## config.mk

```make
export PLATFORM = asap7
export DESIGN_NAME = hdlc_rx_frame_fifo
export DESIGN_NICKNAME = d
export VERILOG_FILES = /design/src/rtl/hdlc_rx_frame_fifo.sv
export SDC_FILE = /design/constraint.sdc
export NUM_CORES = 1
export LEC_CHECK = 0
export BUFFER_PORTS_ARGS = -buffer_cell BUFx2_ASAP7_75t_R
export CAP_MARGIN = 20
export CORE_ASPECT_RATIO = 1.25
export CORE_MARGIN = 0.5
export CORE_UTILIZATION = 45
export CORNER = TC
export DETAILED_ROUTE_END_ITERATION = 7
export PLACE_DENSITY = 0.69
export SYNTH_ARGS = -nofsm -noshare
export SYNTH_HDL_FRONTEND = slang
export SYNTH_SLANG_ARGS = --single-unit
```

## constraint.sdc

```tcl
# times in ps, capacitances in fF
create_clock -name Clk -period 1970 [get_ports Clk]
set_clock_uncertainty 10 [all_clocks]
set_input_delay 295.5 -clock Clk [delete_from_list [all_inputs] [get_ports Clk]]
set_output_delay 295.5 -clock Clk [all_outputs]
set_load 1 [all_outputs]
```

## src/rtl/hdlc_rx_frame_fifo.sv

```systemverilog
// hdlc_rx_frame_fifo: byte store for received HDLC frames; only committed (good) frames are visible to the reader.
// Latency: read data one cycle after Rx_RdBuff; a frame becomes visible the cycle after its Rx_EoF edge.
// Backpressure: none on the write side -- bytes with no space are dropped and flagged on Rx_Overflow; reads while empty are ignored.
module hdlc_rx_frame_fifo #(
  parameter int DATA_W     = 8,
  parameter int DEPTH      = 128,
  parameter int MAX_FRAMES = 4,
  parameter int SIZE_W     = $clog2(DEPTH) + 1,
  parameter int CNT_W      = $clog2(MAX_FRAMES) + 1
) (
  input  logic              Clk,
  input  logic              Rst,
  input  logic              Rx_WrBuff,
  input  logic [DATA_W-1:0] Rx_Data,
  input  logic              Rx_EoF,
  input  logic              Rx_FCSerr,
  input  logic              Rx_AbortSignal,
  input  logic              Rx_RdBuff,
  input  logic              Rx_Drop,
  output logic [DATA_W-1:0] Rx_DataBuffOut,
  output logic              Rx_Ready,
  output logic [SIZE_W-1:0] Rx_FrameSize,
  output logic              Rx_Overflow,
  output logic [CNT_W-1:0]  Rx_FrameCount
);

  localparam int AW = $clog2(DEPTH);
  localparam int QW = $clog2(MAX_FRAMES);

  localparam logic [SIZE_W-1:0] DEPTH_V  = SIZE_W'(DEPTH);
  localparam logic [SIZE_W-1:0] SIZE_ONE = SIZE_W'(1);
  localparam logic [CNT_W-1:0]  CNT_MAX  = CNT_W'(MAX_FRAMES);
  localparam logic [CNT_W-1:0]  CNT_ONE  = CNT_W'(1);
  localparam logic [QW-1:0]     Q_ONE    = QW'(1);

  typedef enum logic [1:0] {
    S_IDLE = 2'd0,
    S_RECV = 2'd1,
    S_OVF  = 2'd2
  } wr_state_t;

  wr_state_t state;
  wr_state_t state_nxt;

  // Byte storage and pointers. Pointers carry one extra bit so full and empty differ.
  logic [DATA_W-1:0] mem [DEPTH];
  logic [SIZE_W-1:0] wr_ptr;
  logic [SIZE_W-1:0] rd_ptr;
  logic [SIZE_W-1:0] commit_ptr;
  logic [SIZE_W-1:0] cur_len;
  logic [SIZE_W-1:0] head_done;

  // Committed frame lengths, oldest at sq_rd.
  logic [SIZE_W-1:0] size_q [MAX_FRAMES];
  logic [QW-1:0]     sq_wr;
  logic [QW-1:0]     sq_rd;
  logic [CNT_W-1:0]  frame_count;

  logic              overflow;
  logic [DATA_W-1:0] rd_data;

  // Write-side decode
  logic [SIZE_W-1:0] used;
  logic              space_ok;
  logic              wr_req;
  logic              eof;
  logic              slots_full;
  logic              accept;
  logic              full_drop;
  logic              commit;
  logic              discard;
  logic              slot_ovf;
  logic [SIZE_W-1:0] len_eff;

  // Read-side decode
  logic              ready;
  logic [SIZE_W-1:0] head_len;
  logic [SIZE_W-1:0] remaining;
  logic              drop;
  logic              rd;
  logic              pop;

  // Used space counts uncommitted bytes too, so a runaway frame cannot overwrite committed data.
  assign used       = wr_ptr - rd_ptr;
  assign space_ok   = (used != DEPTH_V);
  // Abort outranks everything else on the write side in the same cycle.
  assign wr_req     = Rx_WrBuff && !Rx_AbortSignal;
  assign eof        = Rx_EoF && !Rx_AbortSignal;
  assign slots_full = (frame_count == CNT_MAX);

  assign ready      = (frame_count != '0);
  assign head_len   = size_q[sq_rd];
  // Remaining bytes of the head frame; never lets the reader run past commit_ptr.
  assign remaining  = head_len - head_done;
  // Drop outranks a byte read in the same cycle.
  assign drop       = Rx_Drop && ready;
  assign rd         = Rx_RdBuff && ready && !drop;
  assign pop        = drop || (rd && (remaining == SIZE_ONE));

  // Write FSM state register
  always_ff @(posedge Clk or posedge Rst) begin
    if (Rst) state <= S_IDLE;
    else     state <= state_nxt;
  end

  // Write FSM next-state: any frame end returns to IDLE, a full-buffer drop parks in OVF
  always_comb begin
    state_nxt = state;
    if (discard || commit)
      state_nxt = S_IDLE;
    else if (full_drop)
      state_nxt = S_OVF;
    else if (accept && (state == S_IDLE))
      state_nxt = S_RECV;
  end

  // Write FSM outputs: byte accept, commit/discard decisions for the in-progress frame
  always_comb begin
    accept    = 1'b0;
    full_drop = 1'b0;
    commit    = 1'b0;
    slot_ovf  = 1'b0;
    len_eff   = cur_len;
    case (state)
      S_IDLE, S_RECV: begin
        accept    = wr_req && space_ok;
        full_drop = wr_req && !space_ok;
        // A byte written together with EoF is the last byte of the frame.
        len_eff   = cur_len + SIZE_W'(accept);
        if (eof && !Rx_FCSerr && !full_drop && (len_eff != '0)) begin
          if (slots_full) slot_ovf = 1'b1;
          else            commit   = 1'b1;
        end
      end
      // Frame already lost: ignore bytes until EoF or abort rewinds it.
      S_OVF: ;
      default: ;
    endcase
    discard = Rx_AbortSignal || (eof && !commit);
  end

  // Byte storage write; contents are only meaningful between rd_ptr and wr_ptr
  always_ff @(posedge Clk) begin
    if (accept) mem[wr_ptr[AW-1:0]] <= Rx_Data;
  end

  // Write pointer, commit pointer and length of the frame being received
  always_ff @(posedge Clk or posedge Rst) begin
    if (Rst) begin
      wr_ptr     <= '0;
      commit_ptr <= '0;
      cur_len    <= '0;
    end else if (discard) begin
      wr_ptr  <= commit_ptr;
      cur_len <= '0;
    end else begin
      if (accept) wr_ptr <= wr_ptr + SIZE_ONE;
      if (commit) begin
        commit_ptr <= wr_ptr + SIZE_W'(accept);
        cur_len    <= '0;
      end else if (accept) begin
        cur_len <= cur_len + SIZE_ONE;
      end
    end
  end

  // Overflow flag: set when a frame loses space or a slot, cleared by the first byte of a new frame
  always_ff @(posedge Clk or posedge Rst) begin
    if (Rst)
      overflow <= 1'b0;
    else if (full_drop || slot_ovf)
      overflow <= 1'b1;
    else if (accept && (state == S_IDLE))
      overflow <= 1'b0;
  end

  // Frame length queue and committed-frame count; commit and pop may coincide
  always_ff @(posedge Clk or posedge Rst) begin
    if (Rst) begin
      for (int i = 0; i < MAX_FRAMES; i++) size_q[i] <= '0;
      sq_wr       <= '0;
      sq_rd       <= '0;
      frame_count <= '0;
    end else begin
      if (commit) begin
        size_q[sq_wr] <= len_eff;
        sq_wr         <= sq_wr + Q_ONE;
      end
      if (pop) sq_rd <= sq_rd + Q_ONE;
      case ({commit, pop})
        2'b10:   frame_count <= frame_count + CNT_ONE;
        2'b01:   frame_count <= frame_count - CNT_ONE;
        default: frame_count <= frame_count;
      endcase
    end
  end

  // Read pointer, head progress and registered read data
  always_ff @(posedge Clk or posedge Rst) begin
    if (Rst) begin
      rd_ptr    <= '0;
      head_done <= '0;
      rd_data   <= '0;
    end else begin
      if (drop)    rd_ptr <= rd_ptr + remaining;
      else if (rd) rd_ptr <= rd_ptr + SIZE_ONE;
      if (pop)     head_done <= '0;
      else if (rd) head_done <= head_done + SIZE_ONE;
      if (rd)      rd_data <= mem[rd_ptr[AW-1:0]];
    end
  end

  assign Rx_DataBuffOut = rd_data;
  assign Rx_Ready       = ready;
  assign Rx_FrameSize   = ready ? head_len : '0;
  assign Rx_Overflow    = overflow;
  assign Rx_FrameCount  = frame_count;

endmodule

```

## Word-level counts from Yosys, hierarchy flattened

Memories as Yosys holds them, arrays and structs flattened. A register that Yosys moved wholly into a read port is not among the register bits.
Index checks and enable logic that the tools add are counted.

- Register bits after elaboration: 82
- Memory bits (writable): 1,024
- Output and inout port bits: 21
- Word-level logic and storage cells: 109
- Memories: 1

Memories:

| name | words | bits a word | read ports | clocked after memory_dff | wr ports | line | RTL |
|---|---|---|---|---|---|---|---|
| mem | 128 | 8 | 1 | 1 | 1 | 46 | `logic [DATA_W-1:0] mem [DEPTH];` |

- Add/subtract/negate cells: 13
- $lt $le $gt $ge: 3
- Eq/ne operators: 6
- Multiplexer cells: 33
- Bitwise operators: 3
- Reductions and logical operators: 36

Operator list:

| cell | number |
|---|---|
| 8-bit 2-to-1 mux | 14 |
| 8-bit by 1-bit adder with 8-bit output (second input constant) | 4 |
| 32-bit bitwise mux | 1 |
| 8-bit by 1-bit adder with 8-bit output | 2 |
| 8-bit binary-select mux with 2-bit select | 1 |
| 8-bit demux with 2-bit select | 1 |
| 8-bit subtractor | 2 |
| 1-bit logical AND | 14 |
| 1-bit 2-to-1 mux | 12 |
| 2-bit nonzero test | 5 |
| 3-bit nonzero test | 3 |
| 8-bit adder | 1 |
| 8-bit by 1-bit equality test with 1-bit output (second input constant) | 1 |
| 8-bit inequality test (second input constant) | 1 |
| 8-bit nonzero test | 1 |
| 3-bit greater-or-equal comparator (second input constant) | 2 |
| 1-bit logical NOT | 6 |
| 2-bit 2-to-1 mux | 3 |
| 2-bit NOT with 3-bit output | 2 |
| 3-bit one-hot mux with 2 select lines | 1 |
| 2-bit by 1-bit adder with 2-bit output (second input constant) | 2 |
| 2-bit by 1-bit equality test with 1-bit output (second input constant) | 2 |
| 1-bit logical OR | 4 |
| 3-bit by 1-bit adder with 3-bit output (second input constant) | 1 |
| other kinds (8) | 8 |

## Logic depth before layout (Yosys ltp)

Gate-level depths: netlist of run 1.

- Depth after elaboration: 14
- Mapped depth: 20

## Worst setup path after synthesis of run 1

No wires, ideal clock.

- Kind: input to register
- Start: input Rx_Drop
- End: register rd_ptr[7]
- Setup time: 8.6 ps
- Arrival: 709.2 ps
- Data required time: 1,951.4 ps
- Setup slack: 1,242.2 ps
- Cell stages on the path: 15
- Buffers on the path: 1
- Cell sequence: BUFx2 > NAND2x1 > NOR2x1 > FAx1 > INVx1 > FAx1 > INVx1 > FAx1 > INVx1 > FAx1 > FAx1 > FAx1 > AND3x1 > AO21x1 > XNOR2x2

- Longest elaborated chain between the ends: 4
- Elaborated cells on any way between the ends: 5

Ends and longest elaborated chain:

| item | line | RTL |
|---|---|---|
| from (decl) | 19 | `input logic Rx_Drop,` |
| 1-bit logical AND * | 96 | `assign drop = Rx_Drop && ready;` |
| 1-bit logical NOT | 97 | `assign rd = Rx_RdBuff && ready && !drop;` |
| 1-bit logical AND | 97 |  |
| 2-bit nonzero test (no line) | -- |  |
| to (signal assigned) | 205 | `if (drop) rd_ptr <= rd_ptr + remaining;` |
| to (signal assigned) | 206 | `else if (rd) rd_ptr <= rd_ptr + SIZE_ONE;` |
| to (decl) | 48 | `logic [SIZE_W-1:0] rd_ptr;` |

Every way passes the cells marked *; elsewhere a longest branch is shown, timed or not.
A chain may end at the register's enable or synchronous reset.

==> results of run 1 <==
## cell usage in the layout (no fill, tap or decap), types with 4 or more instances in the layout
cell                     Yosys  layout
AO21x1_ASAP7_75t_R        1095    1095
DFFHQNx1_ASAP7_75t_R      1024    1024
NOR2x1_ASAP7_75t_R         900     900
NAND2x1_ASAP7_75t_R        469     469
OA211x2_ASAP7_75t_R        457     457
INVx1_ASAP7_75t_R          449     445
AND3x1_ASAP7_75t_R         249     249
AND2x2_ASAP7_75t_R         148     148
OR4x1_ASAP7_75t_R          136     136
OA21x2_ASAP7_75t_R         112     112
DFFASRHQNx1_ASAP7_75t_R     90      90
TIEHIx1_ASAP7_75t_R          1      90
AND2x4_ASAP7_75t_R          73      73
OR2x2_ASAP7_75t_R           69      69
BUFx24_ASAP7_75t_R           0      58
AOI211x1_ASAP7_75t_R        57      57
AO21x2_ASAP7_75t_R          39      39
BUFx2_ASAP7_75t_R          363      35
BUFx3_ASAP7_75t_R          100      35
XNOR2x2_ASAP7_75t_R         22      22
AND4x1_ASAP7_75t_R          22      22
OR3x1_ASAP7_75t_R           18      18
INVx3_ASAP7_75t_R            1      17
BUFx6f_ASAP7_75t_R          33      14
XOR2x2_ASAP7_75t_R          11      11
FAx1_ASAP7_75t_R            11      11
AO32x1_ASAP7_75t_R          10      10
BUFx4f_ASAP7_75t_R          11      10
XNOR2x1_ASAP7_75t_R          8       8
OAI21x1_ASAP7_75t_R          8       8
OA33x2_ASAP7_75t_R           8       8
BUFx4_ASAP7_75t_R            0       8
NAND2x2_ASAP7_75t_R          6       6
BUFx16f_ASAP7_75t_R          0       5
AOI21x1_ASAP7_75t_R          4       4
MAJx2_ASAP7_75t_R            4       4
BUFx10_ASAP7_75t_R           0       4
## sequential cells by signal, indices dropped and copies added, names as in the netlist
signal and count:
head_done 8, rd_ptr 8, sq_rd 2, Rx_DataBuffOut 8, Rx_FrameCount 3, state 2
size_q 32, Rx_Overflow 1, commit_ptr 8, sq_wr 2, cur_len 8, mem 1024
wr_ptr 8
## how the worst max path moves through the flow
| stage | start | end | slack, ps | cells past startpoint |
|---|---|---|---|---|
| floorplan | Rx_Drop | rd_ptr[7]$_DFFE_PP0P_ | 1242 | 15 |
| global placement | Rx_WrBuff | mem[17][7]$_DFFE_PP_ | 1186 | 10 |
| detailed placement | Rx_WrBuff | mem[17][5]$_DFFE_PP_ | 1174 | 11 |
| CTS | sq_rd[0]$_DFFE_PP0P_ | rd_ptr[7]$_DFFE_PP0P_ | 1187 | 17 |
| global route | sq_rd[0]$_DFFE_PP0P_ | rd_ptr[7]$_DFFE_PP0P_ | 1148 | 17 |
| finish | rd_ptr[0]$_DFFE_PP0P_ | Rx_DataBuffOut[7]$_DFFE_PP0P_ | 1165 | 12 |
## kinds of logic after synthesis
kind of cell    count (synthesis)  share of synthesized area
simple gates                 2098                      0.247
compound gates               1790                      0.231
fa+ha+maj                      15                    0.00359
flops                        1114                      0.431
xor+xnor                       41                    0.00866
other cells                     1                  0.0000566
buf+inv                       959                     0.0794
## where the power goes
part,internal (mW),switching (mW),total (mW)
logic,0.662,0.636,1.30
registers,1.11,0.179,1.29
clock network,0.329,0.241,0.570
## layout make-up
cell class,count,area [sq um]
tie cells,90,3.94
well taps,428,12.5
clock inverters,22,2.45
fillers,8221,920
repair buffers,88,9.04
clock buffers,83,28.7
multi-input cells,3944,378
flip-flops and latches,1114,333
inverters,451,20.0
## worst reg2reg max path, stage delays in order (launching register included)
cell and delay, ps:
DFFASRHQNx1_ASAP7_75t_R 101, BUFx3_ASAP7_75t_R 82, BUFx6f_ASAP7_75t_R 84, BUFx3_ASAP7_75t_R 134
BUFx3_ASAP7_75t_R 126, NAND2x1_ASAP7_75t_R 47, OA211x2_ASAP7_75t_R 44, OA21x2_ASAP7_75t_R 27
OR4x1_ASAP7_75t_R 36, AND3x1_ASAP7_75t_R 22, OA33x2_ASAP7_75t_R 40, AO21x1_ASAP7_75t_R 23
OA21x2_ASAP7_75t_R 18
## routing by layer
layer	vias up	part of all wire	wire, um	global-route usage
M5	2	0.023	397	0.0186
M1	19416	-	-	-
M6	0	0.00023	4	0
M2	28648	0.38	6600	0.268
M7	-	0	0	0
M4	194	0.089	1540	0.0182
M3	2661	0.51	8780	0.237
==> metrics.log, run 1 <==
[metrics] Max-slew headroom: 0.0306
[metrics] CTS root buf: BUFx16f_ASAP7_75t_R
[metrics] num ports: 37
[metrics] most repeated cell in the gate-level netlist after synthesis: AO21x1_ASAP7_75t_R
[metrics] capture instance of the worst register-to-register path: Rx_DataBuffOut[7]$_DFFE_PP0P_
[metrics] number of nets in the final layout: 5772
[metrics] number of global-route vias before repair: between 40000 and 50000
[metrics] share of async-settable or async-resettable flops after synthesis: 0.0808
[metrics] Overflow after GRT: 0
[metrics] GPL Wtd Cong: 0.576
[metrics] top cells by count, synth: AO21x1_ASAP7_75t_R, DFFHQNx1_ASAP7_75t_R, NOR2x1_ASAP7_75t_R
[metrics] type of the worst min-delay path: flop to flop
[metrics] outcome: complete, no violations
[metrics] final setup TNS: 0 ps
[metrics] area of the die: ~1800 sq um
[metrics] Main synth FF type: DFFHQNx1_ASAP7_75t_R
[metrics] R2R cell count: 12
[metrics] insertion delay to the later sink of the worst-skew pair: between 100 and 150 ps
[metrics] post-layout worst setup margin: 1165 ps
[metrics] antenna diode count: 0
[metrics] starting density of the core: 0.452
[metrics] number of DRC markers after the initial detailed-route iteration: 1319
[metrics] per-cell routed wire length: around 2.8 um
[metrics] fmax: roughly 1200 MHz
[metrics] number of nets with antenna violations after detailed routing: 0
[metrics] kind of start point of the critical path: flop
[metrics] slack of the worst reg-to-reg path: 1165 ps
[metrics] capturing element type of the critical path: flop
[metrics] area overhead of the layout relative to synthesis: 1.96%
[metrics] origin of the worst min-delay path: mem[41][6]$_DFFE_PP_
[metrics] total power draw: 3.16 mW
[metrics] final hold slack: between 40 and 50 ps
[metrics] cell area after synthesis: slightly below 800 sq um
[metrics] biggest area contributors in the synthesized netlist: DFFHQNx1_ASAP7_75t_R, AO21x1_ASAP7_75t_R, NOR2x1_ASAP7_75t_R
[metrics] Max clock buf depth: 3
[metrics] Final Critical Period: a little over 800 ps
[metrics] CP top delay family: buffers and inverters
[metrics] non-filler cells in the finished layout: 6220
[metrics] dominant cell type by count on the critical path: BUFx3_ASAP7_75t_R
[metrics] critical register-to-register path startpoint: rd_ptr[0]$_DFFE_PP0P_
[metrics] final hold violation count: 0
[metrics] Post-CTS Setup Bufs: 0
[metrics] unrepaired setup endpoints after global routing: false
[metrics] DRC violations left: 0
[metrics] total non-filler cell area in the finished layout: between 700 and 800 sq um
[metrics] total via count after detailed routing: between 50000 and 60000
[metrics] Cells after Synth: 6018
[metrics] clock-pin slew reported for the worst setup and hold paths after clock tree synthesis: ~20 ps
[metrics] Buf/Inv on CP: 4
[metrics] maximum vdd ir drop: roughly 1400 uV
[metrics] share of cells above drive strength 1: 0.199
[metrics] instance area at placement: between 700 and 800 sq um
[metrics] via count normalized by instance count: 8.19
[metrics] x dimension of the die: between 30 and 40 um
[metrics] Core ar.: 1710 sq um
[metrics] share of the synthesized area in the top cell type: 0.386
[metrics] number of buffers added on ports: 36
[metrics] number of cells upsized or downsized after cts: 0
[metrics] number of search-and-repair iterations in the first detailed-routing pass: 6
[metrics] Post-Syn Area per Cell: approximately 0.13 sq um
[metrics] Yosys warnings: 1
[metrics] row count: about 170
[metrics] power per cell area: 4010 nW/um^2
[metrics] Final period util: 0.409
[metrics] Slew Viols, Final: 0
[metrics] Finish-stage setup viols: 0
[metrics] Worst Max-Slew Pin Slew: between 300 and 400 ps
[metrics] worst setup timing slack at the placement stage: 1174 ps
[metrics] overall fraction of global-route tracks in use: 0.112
[metrics] count of cell types in the netlist: 40
[metrics] register bit total from synthesis: approximately 1100
[metrics] max-capacitance violation count: 0
[metrics] Critical Path, Cell by Cell: BUFx3, BUFx6f, BUFx3, BUFx3, NAND2x1, OA211x2, OA21x2, OR4x1, AND3x1, OA33x2, AO21x1, OA21x2
[metrics] CTS tree: built
[metrics] slowest stage cell on the critical path: BUFx3_ASAP7_75t_R
[metrics] slowest stage delay, CP: between 100 and 150 ps
[metrics] core occupancy in the finished layout: 0.461
[metrics] highest net fanout along the worst path: 100
[metrics] Worst Path Arrival: approximately 900 ps
[metrics] Total Wirelength: 17300 um
[metrics] H-tree depth: 2
[metrics] post-synthesis sequential area ratio: 0.431
[metrics] class of the most critical setup path: flop to flop
[metrics] Post-CTS Hold Buffers: 0
[metrics] largest net degree at the start of global routing: approximately 130
[metrics] leakage power of the design: ~690 nW
[metrics] first-pass GRT wire length: between 20000 and 30000 um
[metrics] depth of the worst hold-timing path: 1
[metrics] end point of the worst hold path: mem[41][6]$_DFFE_PP_
[metrics] Post-DP HPWL: 10300 um
[metrics] CP Data Required Time: around 2000 ps
[metrics] library cell occupying the most area in the post-synthesis netlist: DFFHQNx1_ASAP7_75t_R
[metrics] number of clock sinks: about 1100
[metrics] post-placement cell count: just over 6000
[metrics] clock buffers created by TritonCTS: 56
[metrics] die height: about 47 um
Note: power is estimated with default switching activity, not from simulation.
==> run 2, diff against run 1 <==
PLACE_DENSITY = 0.72   (was 0.69)
clock period = 700 ps   (was 1970 ps; I/O delays follow)
==> run 2 against run 1 <==
Sequential share of layout area down 0.17 points. Critical path depth up 4. Global-route usage down 0.11 points. Via count down 0.21%. Worst hold slack worse by 14 ps. Total power rose to 2.8 times the previous value. Sequential power rose to 2.8 times the previous value. Combinational power rose to 2.8 times the previous value. Flip-flop and latch count unchanged. Fmax up 20%. Die area unchanged. Critical path type unchanged. Highest routed layer is now M5.
==> metrics.log, run 2 (synthesis results as in run 1) <==
[metrics] number of clock sinks: between 1000 and 1500
[metrics] number of buffers added on ports: 36
[metrics] post-placement cell count: just over 6000
[metrics] x dimension of the die: 38.1 um
[metrics] row count: around 170
[metrics] total power draw: 8.91 mW
[metrics] post-layout worst setup margin: between 20 and 30 ps
[metrics] starting density of the core: 0.452
[metrics] Comb power frac: 0.412
[metrics] DRC violations left: 0
[metrics] outcome: complete, no violations
[metrics] number of nets in the final layout: between 5000 and 6000
[metrics] fmax: around 1500 MHz
[metrics] top library cells by usage in the layout, fill and taps aside: AO21x1_ASAP7_75t_R, DFFHQNx1_ASAP7_75t_R, NOR2x1_ASAP7_75t_R
[metrics] Worst Path Arrival: approximately 740 ps
[metrics] total non-filler cell area in the finished layout: 791 sq um
[metrics] Slew Viols, Final: 0
[metrics] Post-CTS Setup Bufs: 0
[metrics] Worst Max-Slew Pin Slew: between 200 and 300 ps
[metrics] share of cells above drive strength 1: 0.202
[metrics] area overhead of the layout relative to synthesis: 2.39%
[metrics] number of DRC markers after the initial detailed-route iteration: approximately 1000
[metrics] CTS tree: built
[metrics] worst setup timing slack at the placement stage: roughly 28 ps
[metrics] most common cell after layout, fill and taps aside: AO21x1_ASAP7_75t_R
[metrics] cell-internal power: 5.95 mW
[metrics] CP Data Required Time: about 770 ps
[metrics] per-cell routed wire length: ~2.7 um
[metrics] die height: ~47 um
[metrics] capturing element type of the critical path: flop
[metrics] Max-slew headroom: 0.201
[metrics] Overflow after GRT: 0
[metrics] class of the most critical setup path: flop to flop
[metrics] Final period util: 0.959
[metrics] clock-pin slew reported for the worst setup and hold paths after clock tree synthesis: around 18 ps
[metrics] maximum vdd ir drop: 4660 uV
[metrics] GPL Wtd Cong: around 0.57
[metrics] final hold slack: around 30 ps
[metrics] highest net fanout along the worst path: 26
[metrics] switching share of power: 0.333
[metrics] first-pass GRT wire length: 25500 um
[metrics] overall fraction of global-route tracks in use: 0.111
[metrics] unrepaired setup endpoints after global routing: false
[metrics] Final Critical Period: 672 ps
[metrics] max-capacitance violation count: 0
[metrics] number of global-route vias before repair: about 44000
[metrics] CTS root buf: BUFx16f_ASAP7_75t_R
[metrics] kind of start point of the critical path: flop
[metrics] type of the worst min-delay path: input port to asynchronous set/reset pin
[metrics] clock network fraction of design power: 0.182
[metrics] Total Wirelength: roughly 17000 um
[metrics] final hold violation count: 0
[metrics] area of the die: between 1500 and 2000 sq um
[metrics] via count normalized by instance count: around 8.1
[metrics] num ports: 37
[metrics] number of cells upsized or downsized after cts: 0
[metrics] leakage power of the design: roughly 700 nW
[metrics] clock buffers created by TritonCTS: 54
[metrics] final setup TNS: 0 ps
[metrics] non-filler cells in the finished layout: between 6000 and 7000
[metrics] number of search-and-repair iterations in the first detailed-routing pass: 4
[metrics] flip-flop count of the largest register after layout: between 1000 and 1500
[metrics] H-tree depth: 2
[metrics] antenna diode count: 0
[metrics] number of nets with antenna violations after detailed routing: 0
[metrics] largest net degree at the start of global routing: 110
[metrics] Post-DP HPWL: about 11000 um
[metrics] portion of total power attributed to sequential cells: 0.407
[metrics] Core ar.: around 1700 sq um
[metrics] power per cell area: 11300 nW/um^2
[metrics] core occupancy in the finished layout: 0.463
[metrics] Post-CTS Hold Buffers: 0
[metrics] Finish-stage setup viols: 0
[metrics] insertion delay to the later sink of the worst-skew pair: about 97 ps
[metrics] Psw: between 2 and 3 mW
[metrics] instance area at placement: approximately 760 sq um
[metrics] Max clock buf depth: 3
[metrics] total via count after detailed routing: just over 50000
run 2: cell count changes in the layout (fill, tap and decap cells not counted), sizes merged:
cell,delta
BUF,+30
INV,-7
CKINVDC,+1
run 2: final timing paths:
check	slack, ps	to	startpoint	cells after the start
max	28	Rx_FrameCount[2]$_DFFE_PP0P_	sq_rd[0]$_DFFE_PP0P_	16
min	29	cur_len[3]$_DFFE_PP0P_	Rst	2
max reg2reg	28	Rx_FrameCount[2]$_DFFE_PP0P_	sq_rd[0]$_DFFE_PP0P_	16
min reg2reg	44	mem[41][6]$_DFFE_PP_	mem[41][6]$_DFFE_PP_	1
max in group asynchronous	501	Rx_DataBuffOut[6]$_DFFE_PP0P_	Rst	3
min in group Clk	41	state[0]$_DFFE_PP0P_	Rx_EoF	3
run 2: power groups by stage:
stage / Sequential [mW] / Combinational [mW] / Clock [mW]
after detailed placement: 3.70 / 3.62 / 0
after CTS: 3.63 / 3.64 / 1.62
after floorplan: 3.64 / 3.25 / 0
final: 3.62 / 3.67 / 1.62
after global routing: 3.66 / 3.81 / 1.67
after global placement: 3.69 / 3.61 / 0
run 2: worst max-delay path, stage by stage (launching register included):
cell and delay [ps]:
DFFASRHQNx1_ASAP7_75t_R 60, BUFx6f_ASAP7_75t_R 30, NAND2x1_ASAP7_75t_R 13, OA211x2_ASAP7_75t_R 39
OR3x1_ASAP7_75t_R 35, FAx1_ASAP7_75t_R 43, MAJx2_ASAP7_75t_R 42, MAJx2_ASAP7_75t_R 27
FAx1_ASAP7_75t_R 27, FAx1_ASAP7_75t_R 43, FAx1_ASAP7_75t_R 33, XOR2x2_ASAP7_75t_R 42
XNOR2x2_ASAP7_75t_R 40, OR5x1_ASAP7_75t_R 65, AND2x2_ASAP7_75t_R 43, AO32x1_ASAP7_75t_R 41
XNOR2x1_ASAP7_75t_R 13
run 2: metal layers:
metal	vias up	global-route usage	wire, um
M5	0	0.0132	253
M6	0	0	0
M3	2666	0.241	8920
M7	-	0	0
M1	19467	-	-
M4	178	0.0205	1590
M2	28504	0.261	6380
run 2: final cells by class:
type	count	area [sq um]
tie	90	3.94
multi-input combinational	3944	378
fill	7910	917
timing repair buffer	116	11.8
tap	428	12.5
clock buffer	85	29.5
sequential	1114	333
inverter	451	20.0
clock inverter	16	2.10
